## config.mk

```make
export PLATFORM = asap7
export DESIGN_NAME = hazard_scoreboard_flat
export DESIGN_NICKNAME = d
export VERILOG_FILES = /design/src/rtl/hazard_scoreboard_if.sv /design/src/rtl/hazard_scoreboard.sv /design/src/flat_wrapper.sv
export SDC_FILE = /design/constraint.sdc
export NUM_CORES = 1
export LEC_CHECK = 0
export BUFFER_PORTS_ARGS = -buffer_cell BUFx2_ASAP7_75t_R
export CAP_MARGIN = 20
export CORE_MARGIN = 1
export CORE_UTILIZATION = 56
export CORNER = BC
export DETAILED_ROUTE_END_ITERATION = 16
export PLACE_DENSITY = 0.78
export SETUP_SLACK_MARGIN = 40.0
export SYNTH_ARGS = -nofsm -noshare
export SYNTH_HDL_FRONTEND = slang
export SYNTH_SLANG_ARGS = --single-unit
```

## constraint.sdc

```tcl
# times in ps, capacitances in fF
create_clock -name clk -period 340 [get_ports clk]
set_input_delay 34 -clock clk [delete_from_list [all_inputs] [get_ports clk]]
set_output_delay 34 -clock clk [all_outputs]
set_load 2 [all_outputs]
```

## src/rtl/hazard_scoreboard_if.sv

```systemverilog
// Issue-side bundle between the decode stage and the hazard scoreboard.
// The master drives the ID-stage instruction and flush; the slave returns stall and forwarding selects.
interface hazard_scoreboard_if #(
    parameter int AW = 5,
    parameter int LW = 2,
    parameter int SW = 2,
    parameter int CW = 16
);
    logic          issue_valid;
    logic [AW-1:0] issue_rs1;
    logic [AW-1:0] issue_rs2;
    logic          issue_rs1_used;
    logic          issue_rs2_used;
    logic          issue_we;
    logic [AW-1:0] issue_rd;
    logic [LW-1:0] issue_lat;
    logic          flush;
    logic          stall;
    logic [SW-1:0] fwd_a;
    logic [SW-1:0] fwd_b;
    logic [CW-1:0] stall_cycles;

    modport master (
        output issue_valid, issue_rs1, issue_rs2, issue_rs1_used, issue_rs2_used,
        output issue_we, issue_rd, issue_lat, flush,
        input  stall, fwd_a, fwd_b, stall_cycles
    );

    modport slave (
        input  issue_valid, issue_rs1, issue_rs2, issue_rs1_used, issue_rs2_used,
        input  issue_we, issue_rd, issue_lat, flush,
        output stall, fwd_a, fwd_b, stall_cycles
    );
endinterface

```

## src/rtl/hazard_scoreboard.sv

```systemverilog
// Per-register scoreboard tracking in-flight writers: raises stall on unresolved RAW hazards
// and selects the forwarding stage once a producer's result is available.
module hazard_scoreboard #(
    parameter int NREG      = 32,
    parameter int DEPTH     = 3,
    parameter int MAX_LAT   = 2,
    parameter int FLUSH_AGE = 1,
    parameter int CW        = 16
) (
    input logic                clk,
    input logic                rst,
    hazard_scoreboard_if.slave sb
);
    localparam int SW = $clog2(DEPTH + 1);
    localparam int LW = $clog2(MAX_LAT + 1);

    logic [NREG-1:0] busy_q, busy_d;
    logic [SW-1:0]   age_q [NREG];
    logic [SW-1:0]   age_d [NREG];
    logic [LW-1:0]   rem_q [NREG];
    logic [LW-1:0]   rem_d [NREG];
    logic [CW-1:0]   stall_cycles_q, stall_cycles_d;

    logic          haz_a, haz_b, ready_a, ready_b;
    logic          stall, accept;
    logic [LW-1:0] lat_clamped, rem_new;

    // A source is ready to forward once its producer's remaining latency has reached zero.
    always_comb begin
        haz_a   = sb.issue_rs1_used && (sb.issue_rs1 != '0) && busy_q[sb.issue_rs1]
                  && (rem_q[sb.issue_rs1] != '0);
        haz_b   = sb.issue_rs2_used && (sb.issue_rs2 != '0) && busy_q[sb.issue_rs2]
                  && (rem_q[sb.issue_rs2] != '0);
        ready_a = sb.issue_rs1_used && (sb.issue_rs1 != '0) && busy_q[sb.issue_rs1]
                  && (rem_q[sb.issue_rs1] == '0);
        ready_b = sb.issue_rs2_used && (sb.issue_rs2 != '0) && busy_q[sb.issue_rs2]
                  && (rem_q[sb.issue_rs2] == '0);
        stall   = sb.issue_valid && (haz_a || haz_b) && !sb.flush;
        accept  = sb.issue_valid && !stall && !sb.flush;
    end

    assign sb.stall        = stall;
    assign sb.fwd_a        = ready_a ? age_q[sb.issue_rs1] : '0;
    assign sb.fwd_b        = ready_b ? age_q[sb.issue_rs2] : '0;
    assign sb.stall_cycles = stall_cycles_q;

    always_comb begin
        lat_clamped = (sb.issue_lat > LW'(MAX_LAT)) ? LW'(MAX_LAT) : sb.issue_lat;
        rem_new     = (lat_clamped == '0) ? '0 : lat_clamped - LW'(1);
    end

    always_comb begin
        // NOTE: every next-state signal gets a default first so no path leaves it unassigned and infers a latch.
        busy_d = busy_q;
        age_d  = age_q;
        rem_d  = rem_q;
        for (int r = 1; r < NREG; r++) begin
            if (busy_q[r]) begin
                if ((sb.flush && (age_q[r] <= SW'(FLUSH_AGE))) || (age_q[r] == SW'(DEPTH))) begin
                    busy_d[r] = 1'b0;
                    age_d[r]  = '0;
                    rem_d[r]  = '0;
                end else begin
                    age_d[r] = age_q[r] + SW'(1);
                    rem_d[r] = (rem_q[r] == '0) ? '0 : rem_q[r] - LW'(1);
                end
            end
        end
        // The youngest writer replaces whatever the older entry for rd was doing this cycle.
        if (accept && sb.issue_we && (sb.issue_rd != '0)) begin
            busy_d[sb.issue_rd] = 1'b1;
            age_d[sb.issue_rd]  = SW'(1);
            rem_d[sb.issue_rd]  = rem_new;
        end
        busy_d[0] = 1'b0;

        stall_cycles_d = stall_cycles_q;
        if (stall && (stall_cycles_q != '1)) stall_cycles_d = stall_cycles_q + CW'(1);
    end

    always_ff @(posedge clk or posedge rst) begin
        if (rst) begin
            busy_q         <= '0;
            stall_cycles_q <= '0;
            // NOTE: the age/rem arrays are reset too, so no stale entry can outlive a reset.
            for (int r = 0; r < NREG; r++) begin
                age_q[r] <= '0;
                rem_q[r] <= '0;
            end
        end else begin
            // NOTE: non-blocking assignments keep every flop sampling pre-edge values.
            busy_q         <= busy_d;
            age_q          <= age_d;
            rem_q          <= rem_d;
            stall_cycles_q <= stall_cycles_d;
        end
    end
endmodule

```

## src/flat_wrapper.sv

```systemverilog
// flat-port wrapper written by rule: the top's interface ports become plain ports
module hazard_scoreboard_flat 
#(
    parameter int NREG      = 32,
    parameter int DEPTH     = 3,
    parameter int MAX_LAT   = 2,
    parameter int FLUSH_AGE = 1,
    parameter int CW        = 16
)
  (clk, rst, sb_issue_valid, sb_issue_rs1, sb_issue_rs2, sb_issue_rs1_used, sb_issue_rs2_used, sb_issue_we, sb_issue_rd, sb_issue_lat, sb_flush, sb_stall, sb_fwd_a, sb_fwd_b, sb_stall_cycles);
  hazard_scoreboard_if #(.CW(CW)) sb_i ();
  input logic clk;
  input logic rst;
  input wire logic [$bits(sb_i.issue_valid)-1:0] sb_issue_valid;
  input wire logic [$bits(sb_i.issue_rs1)-1:0] sb_issue_rs1;
  input wire logic [$bits(sb_i.issue_rs2)-1:0] sb_issue_rs2;
  input wire logic [$bits(sb_i.issue_rs1_used)-1:0] sb_issue_rs1_used;
  input wire logic [$bits(sb_i.issue_rs2_used)-1:0] sb_issue_rs2_used;
  input wire logic [$bits(sb_i.issue_we)-1:0] sb_issue_we;
  input wire logic [$bits(sb_i.issue_rd)-1:0] sb_issue_rd;
  input wire logic [$bits(sb_i.issue_lat)-1:0] sb_issue_lat;
  input wire logic [$bits(sb_i.flush)-1:0] sb_flush;
  output wire logic [$bits(sb_i.stall)-1:0] sb_stall;
  output wire logic [$bits(sb_i.fwd_a)-1:0] sb_fwd_a;
  output wire logic [$bits(sb_i.fwd_b)-1:0] sb_fwd_b;
  output wire logic [$bits(sb_i.stall_cycles)-1:0] sb_stall_cycles;
  assign sb_i.issue_valid = sb_issue_valid;
  assign sb_i.issue_rs1 = sb_issue_rs1;
  assign sb_i.issue_rs2 = sb_issue_rs2;
  assign sb_i.issue_rs1_used = sb_issue_rs1_used;
  assign sb_i.issue_rs2_used = sb_issue_rs2_used;
  assign sb_i.issue_we = sb_issue_we;
  assign sb_i.issue_rd = sb_issue_rd;
  assign sb_i.issue_lat = sb_issue_lat;
  assign sb_i.flush = sb_flush;
  assign sb_stall = sb_i.stall;
  assign sb_fwd_a = sb_i.fwd_a;
  assign sb_fwd_b = sb_i.fwd_b;
  assign sb_stall_cycles = sb_i.stall_cycles;
  hazard_scoreboard #(.NREG(NREG), .DEPTH(DEPTH), .MAX_LAT(MAX_LAT), .FLUSH_AGE(FLUSH_AGE), .CW(CW)) u_core (.clk(clk), .rst(rst), .sb(sb_i));
endmodule
```

### After elaboration in Yosys (flattened, before gate mapping)

Cells that the tools add are included.

| cells by class | value |
|---|---|
| add/subtract/negate cells | 64 |
| multipliers | 0 |
| div/mod/pow operators | 0 |
| order comparisons | 40 |
| equal/unequal tests | 32 |
| shifts and indexed selects | 0 |
| mux-type cells | 245 |
| bitwise gates (word level) | 7 |
| reduce and logical (&&, ||, !) cells | 121 |

Operators with widths:

| cell | count |
|---|---|
| 2-to-1 mux 2 bit | 168 |
| 2-to-1 mux 62 bit | 2 |
| logical NOT 2 bit | 34 |
| 2-to-1 mux 1 bit | 65 |
| bitwise mux 64 bit | 1 |
| bitwise OR 32 bit | 2 |
| subtractor 2 x 1 -> 2 bit, second input constant | 32 |
| adder 2 x 1 -> 2 bit, second input constant | 31 |
| equality test 2 bit, second input constant | 31 |
| <= comparator 2 x 1 -> 1 bit, second input constant | 31 |
| logical AND 1 bit | 48 |
| binary-select mux 2 bit (select 5 bit) | 4 |
| bitwise AND 32 bit | 1 |
| logical OR 1 bit | 32 |
| 2-to-1 mux 32 bit | 1 |
| inverter 32 bit | 1 |
| >= comparator 6 bit, second input constant | 3 |
| less-than comparator 5 x 6 -> 1 bit, second input constant | 3 |
| inverter 5 -> 6 bit | 3 |
| adder 16 x 1 -> 16 bit, second input constant | 1 |
| inequality test 16 bit, second input constant | 1 |
| nonzero test 5 bit | 3 |
| binary-select mux 1 bit (select 5 bit) | 2 |
| demux 2 bit (select 5 bit) | 1 |
| other kinds (6) | 8 |

| storage, ports and cells | value |
|---|---|
| bits in registers | 175 |
| bits in latches | 0 |
| bits in writable memories | 0 |
| bits in read-only memories | 0 |
| memories kept | 0 |

### Depth between registers and ports, before layout

Gate-level depths: netlist of the first run.

| depth | value |
|---|---|
| depth after elaboration | 15 |
| gate-level depth with buffers | 15 |

### Least setup slack after synthesis of the first run

OpenSTA, ideal clock, no wires.

| timing | value |
|---|---|
| path kind | input-to-output |
| from | input sb_issue_rs2[0] |
| to | output sb_stall |
| arrival time | 263.0 ps |
| path slack | 43.0 ps |
| stages on the path | 13 |
| buffers on the path | 6 |
| path through | BUFx3 BUFx6f BUFx4f NAND2x1 OA211x2 OR4x1 OR4x1 AND3x1 AOI21x1 BUFx6f BUFx6f BUFx3 NOR2x1 |

| between the ends | value |
|---|---|
| cells in the longest elaborated chain, start to end | 9 |
| elaborated cells on any way between the ends | 14 |

Ends and longest elaborated chain:

| item | RTL line | source |
|---|---|---|
| start: declaration | flat_wrapper.sv:16 | `input wire logic [$bits(sb_i.issue_rs2)-1:0] sb_issue_rs2;` |
| inverter 5 -> 6 bit (not written as such) | hazard_scoreboard.sv:33 | `&& (rem_q[sb.issue_rs2] != '0);` |
| binary-select mux 2 bit (select 5 bit) | hazard_scoreboard.sv:33 |  |
| 2-to-1 mux 2 bit (not written as such) (2 in series) | hazard_scoreboard.sv:33 |  |
| nonzero test 2 bit | hazard_scoreboard.sv:33 |  |
| logical AND 1 bit (*) | hazard_scoreboard.sv:33 |  |
| logical OR 1 bit (*) | hazard_scoreboard.sv:38 | `stall = sb.issue_valid && (haz_a \|\| haz_b) && !sb.flush;` |
| logical AND 1 bit (*) (2 in series) | hazard_scoreboard.sv:38 |  |
| end: declaration | flat_wrapper.sv:23 | `output wire logic [$bits(sb_i.stall)-1:0] sb_stall;` |

Mark *: on every way between the ends. The rest lies on a longest branch, timed or not. The select of a mux whose other input is x is not followed.

### Final worst setup path of the first run

| timing | value |
|---|---|
| from | register u_core.busy_q[27] |
| to | output sb_stall |

| between the ends | value |
|---|---|
| cells in the longest elaborated chain, start to end | 7 |
| elaborated cells on any way between the ends | 11 |

Ends and longest elaborated chain:

| item | RTL line | source |
|---|---|---|
| start: declaration | hazard_scoreboard.sv:17 | `logic [NREG-1:0] busy_q, busy_d;` |
| start signal: assignment | hazard_scoreboard.sv:92 | `busy_q <= busy_d;` |
| binary-select mux 1 bit (select 5 bit) (on tied branches) | hazard_scoreboard.sv:30, hazard_scoreboard.sv:32 |  |
| 2-to-1 mux 1 bit (on tied branches) | hazard_scoreboard.sv:30, hazard_scoreboard.sv:32 |  |
| logical AND 1 bit (on tied branches) | hazard_scoreboard.sv:30, hazard_scoreboard.sv:32 |  |
| logical AND 1 bit (on tied branches) | hazard_scoreboard.sv:31, hazard_scoreboard.sv:33 |  |
| logical OR 1 bit (*) | hazard_scoreboard.sv:38 |  |
| logical AND 1 bit (*) (2 in series) | hazard_scoreboard.sv:38 |  |

Marked as above.

==> metrics.md, run 1 <==
| Metric | Value |
|---|---|
| Clock Skews | `~6.4 ps` |
| IO Count | `45` |
| Distinct cells, synth | `35` |
| Post-DR vias/cell | `8.086` |
| Ys Warns | `1` |
| Drt pass-1 iters | `6` |
| CTS tree | `built` |
| Non-filler cells in the finished layout | `1,968` |
| Worst-path fanout max | `6` |
| Dpl cells | `1,874` |
| Number of global-route vias before repair | `13,780` |
| CP Cell Sequence | `BUFx3 -> NAND2x1 -> OA211x2 -> OA33x2 -> AND3x1 -> OA211x2 -> AOI21x1 -> BUFx10 -> NOR2x1 -> BUFx3` |
| Global route overflow | `0` |
| DR DRC count | `0` |
| Max_cap viols | `0` |
| Drt first-iter violations | `444` |
| Largest net degree at the start of global routing | `just under 50` |
| Total power | `between 2 and 2.5 mW` |
| Top cell type's share of synthesized area | `34.78%` |
| WP data required | `306 ps` |
| Core Area | `331.2 sq um` |
| Total leakage power | `133.6 nW` |
| M3 wire length | `2467 um` |
| Worst skew pair latency | `68 ps` |
| Area Growth Syn to Fin | `16.38%` |
| Fin crit share | `98.30%` |
| Fmax | `2.992 GHz` |
| Root buffer cell | `BUFx4` |
| IO buf count | `43` |
| Mapped Cells | `~1,500` |
| Synth area leaders | `DFFASRHQNx1 35%, AO21x1 9.5%, NAND2x1 7.7%` |
| Delay of the slowest critical-path stage | `between 40 and 50 ps` |
| Clock Tree Buf Depth | `2` |
| M2 WL | `1598 um` |
| Reg2Reg Depth | `16` |
| Layout net count | `around 1,800` |
| Final Setup Violations | `0` |
| Final GP Congestion | `0.6262` |
| Least-Margin Pin Slew | `89.49 ps` |
| Reg2reg end | `u_core.rem_q[27]` |
| H-tree Lvls | `4` |
| Rows | `67` |
| Type of origin of the critical path | `register` |
| Antenna viol nets, final | `0` |
| Power Dens Cells | `9800 nW/um^2` |
| Total negative slack | `0 ps` |
| Post-synthesis instance area | `188.6 sq um` |
| Starting Density | `a little under three fifths` |
| Die Wd | `20.35 um` |
| Total length of routed wires | `4924 um` |
| CTS Buf Count | `17` |
| Multi-input logic area | `108.1 sq um` |
| Final HPWL DP | `3493 um` |
| Die area | `414.1 sq um` |
| Final Hold Fails | `0` |
| DR WL M4 | `~740 um` |
| Yosys reg bits | `173` |
| WL per Instance | `2.502 um` |
| FF+latch area | `between 60 and 70 sq um` |
| Total GRT Usage | `14.20%` |
| Die Y | `20.35 um` |
| Adder-cell share of the synthesized area | `0%` |
| VDD IR max | `roughly 4.3 mV` |
| DP Area | `between 200 and 250 sq um` |
| Total clock sinks | `roughly 170` |
| R2r startpoint | `u_core.busy_q[16]` |
| Syn_area_per_cell | `0.1230 sq um` |
| Compound-Gate Fraction of Synth Area | `26.49%` |
| Synth area leader | `DFFASRHQNx1` |
| Worst path arrival time | `300 ps` |
| XOR/XNOR Fraction of Synth Area | `1.106%` |
| Via count | `roughly 16,000` |
| Crit Path Class | `register to output pin` |
| Status | `finished clean` |
| Max-slew violations | `0` |
| Critical path's slowest cell | `DFFASRHQNx1` |
| Seq/Total Area, Yosys | `34.78%` |
| Place WS | `approximately 6.2 ps` |
| Share of cells above drive strength 1 | `31.19%` |
| R2R setup slack | `10 ps` |
| First-pass GRT wire length | `between 7000 and 8000 um` |
| CP Capture Type | `output pin` |
| Largest family of logic cells by synthesized area | `simple AND/OR/NAND/NOR gates` |
| Antenna Cells | `0` |
| RSZ-0062 raised after global routing | `yes` |
| Clock Pin Slew Worst Setup and Hold Paths | `19 ps` |
| Simple-Gate Fraction of Synth Area | `29.09%` |
| Worst Setup Slack, final | `around 5.8 ps` |
| Hold Crit Class | `input port to asynchronous set/reset pin` |
| Tmin final | `334.2 ps` |
| Final Cell Area | `219.5 sq um` |
| # fillers | `1,783` |
| Slew headroom | `72.04%` |
==> through the flow <==
step	hold slack, ps	util [%]
3_5_place_dp	37.38	61.80
4_1_cts	9.303	65.34
6_report	11.86	66.27
3_3_place_gp	36.25	61.70
2_1_floorplan	34.44	-
5_1_grt	9.910	66.27
==> cell usage after synthesis (all sizes together) <==
cell and n:
AO21 205, INV 179, DFFASRHQN 173, NAND2 166, OA211 122, BUF 100
AND2 93, NOR2 91, AND3 89, OA21 65, OR3 36, OR4 31
AOI21 29, OAI21 25, OR2 23, NOR3 18, AND4 15, NAND3 14
XNOR2 13, AO221 11, OA33 8, OR5 8, AND5 4, AOI22 4
OA22 4, AO32 2, AOI211 2, AO22 1, AOI221 1, TIEHI 1
==> repair_timing <==
action / 4_1_cts / 5_1_grt
setup endpoints to repair: 22 / 104
gates resized for setup: 32 / 36
cloned: 3 / 2
hold buffers: 4 / 0
setup buffers: 42 / 11
endpoints found under the hold margin: 24 / 0
pin swaps: 26 / 27
==> state kept, by name, summed over array words and instances (netlist names) <==
register,cells
u_core.age_q,64
u_core.busy_q,31
u_core.rem_q,62
u_core.sb.stall_cycles,16
==> layout by cell type, fill, tap and decap left out, types with 42 or more instances in the layout <==
master,netlist,layout
TIEHIx1,1,173
INVx1,179,173
BUFx2,74,42
NOR2x1,91,90
DFFASRHQNx1,173,173
AND3x1,88,87
AND2x2,92,81
NAND2x1,166,161
OA21x2,65,65
BUFx3,15,111
OA211x2,122,122
AO21x1,205,205
==> per-layer routing <==
metal  vias up  share of wire [%]  global-route usage (%)
M2        8703                 32                   33.59
M1        5681                  -                       -
M7           -                  0                       0
M4         114                 15                   3.692
M6           0              0.041                       0
M3        1413                 50                   29.29
M5           2                2.3                   2.745
==> cell families after synthesis <==
kind of cell              Yosys count
xor gates and xnor gates           13
DFF                               173
AOI/OAI and AO/OA                 479
other                               1
buffers and inverters             279
and+or+nand+nor                   588
==> final cells by class <==
type / count / share of cell area, %
Tie cell: 173 / 3.448
Sequential cell: 173 / 29.88
Inverter: 179 / 3.614
Clock buffer: 18 / 1.614
Multi-Input combinational cell: 1080 / 49.27
Tap cell: 134 / 1.780
Timing Repair Buffer: 197 / 9.254
Clock inverter: 14 / 1.136
==> power by group <==
part / total (mW) / internal [mW] / switching (mW)
combinational: 0.730 / 0.364 / 0.366
sequential: 0.742 / 0.613 / 0.129
clock: 0.679 / 0.325 / 0.353
==> worst max-delay path, delay by kind of cell, from the launching register on <==
kind | cells | cell delay (ps)
compound gates | 4 | 95
buf+inv | 3 | 56
flops | 1 | 48
simple gates | 3 | 31
==> worst max-delay path by stage <==
stage / end / slack [ps] / depth (start not counted) / start
final: sb_stall / 6 / 10 / u_core.busy_q[27]
after global routing: sb_stall / 0.7 / 10 / u_core.rem_q[0]
after CTS: sb_stall / 9 / 10 / u_core.busy_q[14]
after detailed placement: u_core.rem_q[60] / 6 / 14 / sb_issue_rs1[1]
after global placement: u_core.rem_q[60] / 6 / 14 / sb_issue_rs1[1]
after floorplan: sb_stall / 43 / 13 / sb_issue_rs2[0]
(Power assumes the default switching activity.)
==> run 2, diff against run 1 <==
--- a/config.mk
+++ b/config.mk
@@ -12,7 +12,9 @@
 export CORNER = BC
 export DETAILED_ROUTE_END_ITERATION = 16
 export PLACE_DENSITY = 0.78
+export REMOVE_ABC_BUFFERS = 1
 export SETUP_SLACK_MARGIN = 40.0
+export SLEW_MARGIN = 15
 export SYNTH_ARGS = -nofsm -noshare
 export SYNTH_HDL_FRONTEND = slang
 export SYNTH_SLANG_ARGS = --single-unit
==> run 2 against run 1 <==
  * Final cell count is 0.76% lower
  * Sequential power hardly changed
  * Critical path depth stayed put
  * Worst hold slack worse by 7.1 ps
==> metrics.md, run 2 (synthesis results as in run 1) <==
| Metric | Value |
|---|---|
| Final HPWL DP | `3416 um (was 3493 um)` |
| Fin Hold WS | `4.749 ps (was 11.86 ps)` |
| Total leakage power | `132.8 nW (was 133.6 nW)` |
| Most frequent cells in the layout | `205 x AO21x1, 173 x INVx1, 173 x DFFASRHQNx1, 173 x TIEHIx1, 159 x NAND2x1 (was 205 x AO21x1, 173 x INVx1, 173 x DFFASRHQNx1, 173 x TIEHIx1, 161 x NAND2x1)` |
| Max reg flops | `64 (unchanged)` |
| Worst path arrival time | `297 ps (was 300 ps)` |
| Critical path's slowest cell | `DFFASRHQNx1 (unchanged)` |
| Type of origin of the critical path | `register (unchanged)` |
| CP Capture Type | `output pin (unchanged)` |
| IO Count | `45 (unchanged)` |
| Worst-path fanout max | `3 (was 6)` |
| Hold Crit Class | `input port to asynchronous set/reset pin (unchanged)` |
| Critical path buffer and inverter count | `2 (was 3)` |
| CP Cell Sequence | `NAND2x1 -> OA211x2 -> AO21x1 -> OR5x1 -> OA22x2 -> AND4x1 -> AOI21x1 -> BUFx6f -> NOR2x2 -> BUFx3 (was BUFx3 -> NAND2x1 -> OA211x2 -> OA33x2 -> AND3x1 -> OA211x2 -> AOI21x1 -> BUFx10 -> NOR2x1 -> BUFx3)` |
| Drt first-iter violations | `489 (was 444)` |
| Drt pass-1 iters | `4 (was 6)` |
| CTS Buf Count | `17 (unchanged)` |
| CTS tree | `built (unchanged)` |
| Slew headroom | `52.82% (was 72.04%)` |
| Post-DR vias/cell | `7.997 (was 8.086)` |
| Core Area | `331.2 sq um (unchanged)` |
| IO buf count | `43 (unchanged)` |
| WP data required | `306 ps (about the same)` |
| RSZ-0062 raised after global routing | `yes (unchanged)` |
| Clock Pin Slew Worst Setup and Hold Paths | `14 ps (was 19 ps)` |
| DR DRC count | `0 (unchanged)` |
| Least-Margin Pin Slew | `151.0 ps (was 89.49 ps)` |
| Antenna viol nets, final | `0 (unchanged)` |
| Global route overflow | `0 (unchanged)` |
| Dpl cells | `1,854 (was 1,874)` |
| Rows | `67 (unchanged)` |
| Tmin final | `331.3 ps (was 334.2 ps)` |
| Status | `finished clean (unchanged)` |
| First-pass GRT wire length | `7050 um (was 7350 um)` |
| Total GRT Usage | `13.62% (was 14.20%)` |
| Total length of routed wires | `4810 um (was 4924 um)` |
| Area Growth Syn to Fin | `15.19% (was 16.38%)` |
| Final Hold Fails | `0 (unchanged)` |
| Largest net degree at the start of global routing | `62 (was 49)` |
| Total clock sinks | `173 (unchanged)` |
| Clock Skews | `5.850 ps (was 6.408 ps)` |
| Clock Tree Buf Depth | `2 (unchanged)` |
| Crit Path Class | `register to output pin (unchanged)` |
| Biggest register | `u_core.age_q (unchanged)` |
| WL per Instance | `2.463 um (was 2.502 um)` |
| Biggest regs | `u_core.age_q: 64 flops, u_core.rem_q: 62 flops, u_core.busy_q: 31 flops (unchanged)` |
| Die Y | `20.35 um (unchanged)` |
| Die area | `414.1 sq um (unchanged)` |
| Layout net count | `1,831 (was 1,845)` |
| Max_cap viols | `0 (unchanged)` |
| Final GP Congestion | `0.6571 (was 0.6262)` |
| Max-slew violations | `0 (unchanged)` |
| H-tree Lvls | `4 (unchanged)` |
| Share of cells above drive strength 1 | `30.73% (was 31.19%)` |
| Commonest non-fill, non-tap cell in the layout | `AO21x1 (unchanged)` |
| Fmax | `3.018 GHz (was 2.992 GHz)` |
| Final Setup Violations | `0 (unchanged)` |
| Non-filler cells in the finished layout | `1,953 (was 1,968)` |
| Die Wd | `20.35 um (unchanged)` |
| Worst skew pair latency | `67 ps (was 68 ps)` |
| Starting Density | `56.95% (unchanged)` |
| Antenna Cells | `0 (unchanged)` |
| VDD IR max | `4.721 mV (was 4.268 mV)` |
| Via count | `15,620 (was 15,910)` |
| Power Dens Cells | `9921 nW/um^2 (was 9800 nW/um^2)` |
| Fin crit share | `97.45% (was 98.30%)` |
| Cell family with most CP delay | `compound AO/OA/AOI/OAI gates (unchanged)` |
| Root buffer cell | `BUFx4 (unchanged)` |
| Delay of the slowest critical-path stage | `52 ps (was 48 ps)` |
| Number of global-route vias before repair | `13,360 (was 13,780)` |
run 2: cell count changes in the layout (fill, tap and decap cells not counted), sizes merged:
cell | before | now
BUF | 215 | 205
INV | 188 | 187
CKINVDC | 5 | 1
run 2: path summary, 6_finish.rpt:
path	start	slack, ps	cells after the start	endpoint
worst max-delay path	u_core.rem_q[0]	9	10	sb_stall
worst min-delay path	rst	5	4	u_core.age_q[28]
worst max register to register	u_core.busy_q[30]	25	13	u_core.sb.stall_cycles[11]
worst min register to register	u_core.age_q[63]	36	1	u_core.age_q[63]
max in group asynchronous	rst	234	5	u_core.rem_q[50]
min in group clk	sb_issue_lat[1]	11	2	u_core.rem_q[38]
run 2: per-layer routing:
metal / global-route usage, % / share of wire [%] / routed length, um
M6: 0 / 0.021 / 1
M2: 30.90 / 31 / 1501
M5: 2.409 / 2.1 / 99
M4: 3.673 / 15 / 714
M7: 0 / 0 / 0
M3: 29.24 / 52 / 2493
run 2: per-stage QoR:
step / area (sq um) / setup WS [ps] / setup TNS [ps] / total power, mW / utilization [%]
floorplan: 187.9 / -228.6 / -34120 / 1.237 / -
global placement: 202.4 / 15.30 / 0 / 1.397 / 61.11
detailed placement: 202.4 / 13.31 / 0 / 1.405 / 61.11
CTS: 211.1 / 11.21 / 0 / 2.091 / 63.74
global route: 217.2 / 2.638 / 0 / 2.209 / 65.60
finish: 217.2 / 8.678 / 0 / 2.155 / 65.60
run 2: worst register-to-register path: stages, from the launching register on:
cell and delay, ps:
DFFASRHQNx1 51, NAND2x1 14, OA211x2 22, OA33x2 21
AND3x1 19, OA211x2 22, AND4x1 23, AOI21x1 12
BUFx6f 17, BUFx3 18, BUFx12f 16, BUFx6f 19
OR4x1 26, XNOR2x2 21
run 2: where the power goes:
part / internal (mW) / switching, mW / total [mW]
Sequential: 0.615 / 0.128 / 0.743
Combinational: 0.367 / 0.366 / 0.733
Clock: 0.364 / 0.316 / 0.680
Total: 1.35 / 0.810 / 2.16
run 2: layout make-up:
| type | instances | area [sq um] |
|---|---|---|
| Tie cell | 173 | 7.567 |
| Sequential cell | 173 | 65.58 |
| Inverter | 179 | 7.932 |
| Fill cell | 1758 | 113.9 |
| Clock inverter | 9 | 1.094 |
| Tap cell | 134 | 3.907 |
| Multi-Input combinational cell | 1080 | 108.2 |
| Timing Repair Buffer | 183 | 18.78 |
| Clock buffer | 22 | 4.214 |
run 2: timing repair:
| action | CTS | global route |
|---|---|---|
| gates resized for setup | 9 | 63 |
| pin swaps | 22 | 13 |
| setup endpoints to repair | 24 | 73 |
| hold endpoints to repair | 38 | 0 |
| hold buffers | 2 | 0 |
| setup buffers | 35 | 25 |
| cloned | 0 | 6 |
==> run 3, diff against run 2 <==
--- a/config.mk
+++ b/config.mk
@@ -11,8 +11,8 @@
 export CORE_UTILIZATION = 56
 export CORNER = BC
 export DETAILED_ROUTE_END_ITERATION = 16
+export GPL_TIMING_DRIVEN = 0
 export PLACE_DENSITY = 0.78
-export REMOVE_ABC_BUFFERS = 1
 export SETUP_SLACK_MARGIN = 40.0
 export SLEW_MARGIN = 15
 export SYNTH_ARGS = -nofsm -noshare
==> run 3 against run 2 <==
  * The run now ends with setup timing unresolved
  * Final cell count increased by 2.2%
  * Die area is the same
  * Clock skew decreased by 0.28 ps
  * Combinational power rose by 13%
  * Sequential power is 3.2% lower
  * Sequential share of layout area is 0.83 points lower
  * Largest cell class unchanged
  * Largest power group is now combinational logic
==> metrics.md, run 3 (synthesis results as in run 1) <==
| Metric | Value |
|---|---|
| Drt pass-1 iters | `4 (unchanged)` |
| Internal power | `1.368 mW (was 1.345 mW)` |
| Type of origin of the critical path | `register (unchanged)` |
| Clock Pin Slew Worst Setup and Hold Paths | `15 ps (was 14 ps)` |
| Die Y | `20.35 um (unchanged)` |
| Biggest register | `u_core.age_q (unchanged)` |
| Net Sw Power | `870.7 uW (was 809.6 uW)` |
| Layout net count | `1,872 (was 1,831)` |
| H-tree Lvls | `4 (unchanged)` |
| Root buffer cell | `BUFx4 (unchanged)` |
| Core Area | `331.2 sq um (unchanged)` |
| Total leakage power | `140.5 nW (was 132.8 nW)` |
| Final Hold Fails | `0 (unchanged)` |
| IO buf count | `34 (was 43)` |
| Rows | `67 (unchanged)` |
| Worst path arrival time | `327 ps (was 297 ps)` |
| Switching Fraction | `38.89% (was 37.57%)` |
| Hold Crit Class | `input port to asynchronous set/reset pin (unchanged)` |
| Fin crit share | `106.3% (was 97.45%)` |
| Max-slew violations | `0 (unchanged)` |
| Power Dens Cells | `10,020 nW/um^2 (was 9921 nW/um^2)` |
| Clock Tree Buf Depth | `2 (unchanged)` |
| Total negative slack | `-21.48 ps (was 0 ps)` |
| Least-Margin Pin Slew | `153.3 ps (was 151.0 ps)` |
| Worst Setup Slack, final | `-21.48 ps (was 8.678 ps)` |
| Crit Path Class | `register to output pin (unchanged)` |
| Die area | `414.1 sq um (unchanged)` |
| Post-DR vias/cell | `8.431 (was 7.997)` |
| Total clock sinks | `173 (unchanged)` |
| Biggest regs | `u_core.age_q: 64 flops, u_core.rem_q: 62 flops, u_core.busy_q: 31 flops (unchanged)` |
| Die Wd | `20.35 um (unchanged)` |
| Status | `complete, but fails checks (was finished clean)` |
| Global route overflow | `0 (unchanged)` |
| RSZ-0062 raised after global routing | `yes (unchanged)` |
| Area Growth Syn to Fin | `18.45% (was 15.19%)` |
| Number of global-route vias before repair | `14,410 (was 13,360)` |
| Place WS | `-30.26 ps (was 13.31 ps)` |
| VDD IR max | `5.017 mV (was 4.721 mV)` |
| Worst skew pair latency | `68 ps (was 67 ps)` |
| DP Area | `203.2 sq um (was 202.4 sq um)` |
| WP data required | `306 ps (about the same)` |
| Failing checks | `setup timing` |
| Commonest non-fill, non-tap cell in the layout | `AO21x1 (unchanged)` |
| Max reg flops | `64 (unchanged)` |
| Drt first-iter violations | `561 (was 489)` |
| Antenna viol nets, final | `0 (unchanged)` |
| Total GRT Usage | `16.78% (was 13.62%)` |
| WL per Instance | `2.973 um (was 2.463 um)` |
| Most frequent cells in the layout | `205 x AO21x1, 173 x DFFASRHQNx1, 173 x TIEHIx1, 170 x INVx1, 154 x NAND2x1 (was 205 x AO21x1, 173 x INVx1, 173 x DFFASRHQNx1, 173 x TIEHIx1, 159 x NAND2x1)` |
| Worst-path fanout max | `4 (was 3)` |
| Slew headroom | `52.09% (was 52.82%)` |
| First-pass GRT wire length | `8352 um (was 7050 um)` |
| IO Count | `45 (unchanged)` |
| Share of cells above drive strength 1 | `32.94% (was 30.73%)` |
| Largest net degree at the start of global routing | `63 (was 62)` |
| Clock Skews | `5.570 ps (was 5.850 ps)` |
| Crit. Startpoint | `u_core.rem_q[8] (was u_core.rem_q[0])` |
| CTS Buf Count | `17 (unchanged)` |
| Antenna Cells | `0 (unchanged)` |
| Final Setup Violations | `1 (was 0)` |
| Dpl cells | `1,875 (was 1,854)` |
| Starting Density | `56.95% (unchanged)` |
| CP Capture Type | `output pin (unchanged)` |
| Via count | `16,820 (was 15,620)` |
| R2r startpoint | `u_core.busy_q[25] (was u_core.busy_q[30])` |
| Tmin final | `361.5 ps (was 331.3 ps)` |
| Total power | `2.239 mW (was 2.155 mW)` |
| CTS tree | `built (unchanged)` |
| Logic pwr share | `36.9% (was 34.0%)` |
| Max_cap viols | `0 (unchanged)` |
| Clk pwr share | `31.0% (was 31.5%)` |
| Final Cell Area | `223.4 sq um (was 217.2 sq um)` |
| Total length of routed wires | `5932 um (was 4810 um)` |
| Non-filler cells in the finished layout | `1,995 (was 1,953)` |
| Final GP Congestion | `0.7301 (was 0.6571)` |
| Final HPWL DP | `4194 um (was 3416 um)` |
| DR DRC count | `0 (unchanged)` |
| Seq pwr share | `32.1% (was 34.5%)` |
| Fmax | `2.766 GHz (was 3.018 GHz)` |
[run 3: metrics by stage]
| step | util, % | hold slack [ps] |
|---|---|---|
| after floorplan | - | 34.44 |
| after global placement | 61.15 | 36.53 |
| after detailed placement | 61.35 | 36.06 |
| after CTS | 64.79 | 6.520 |
| after global routing | 67.45 | 9.342 |
| final | 67.45 | 9.474 |
[run 3: cell type report]
cell class	instances	area [sq um]
Buffer	100	10.24
Clock buffer	20	4.010
Clock inverter	12	1.604
Fill cell	1688	107.8
Inverter	179	7.990
Multi-Input combinational cell	1080	109.5
Sequential cell	173	65.58
Tap cell	134	3.907
Tie cell	173	7.567
Timing Repair Buffer	124	12.95
[run 3: critical path: stages (launching register included)]
cell and delay [ps]:
DFFASRHQNx1 52, NAND2x1 8, OA211x2 26, AO21x1 18, OR5x1 32, OA22x2 21
AND4x1 16, AOI21x1 16, BUFx6f 17, BUFx12f 12, BUFx12f 12, NOR2x2 8
BUFx3 14
[run 3: timing repair]
action,4_1_cts,5_1_grt
setup buffers,39,38
pin swaps,13,52
hold endpoints to repair,58,0
cloned,2,6
hold buffers,3,0
resized for setup,51,92
setup endpoints to repair,85,167
[run 3: power by group through the flow]
stage	Sequential [mW]	Clock, mW	Combinational, mW
floorplan	0.713	0	0.596
global placement	0.731	0	0.694
detailed placement	0.730	0	0.706
CTS	0.717	0.694	0.745
global route	0.723	0.716	0.846
finish	0.719	0.694	0.826
[run 3: routing by layer]
metal	GRT usage, %	wire length, um	vias to the layer above
M1	-	-	5731
M2	36.60	1697	8962
M3	33.18	2798	1852
M4	7.156	1112	259
M5	5.658	313	14
M6	0	7	2
M7	0	2	-
[run 3: worst paths after layout]
path,endpoint,slack [ps],cells past startpoint
setup reg to reg,u_core.rem_q[3],18,14
setup / recovery,sb_stall,-21,12
hold reg to reg,u_core.age_q[63],37,1
max in group asynchronous,u_core.rem_q[5],214,5
hold / removal,u_core.sb.stall_cycles[2],9,4
min in group clk,u_core.age_q[16],12,3
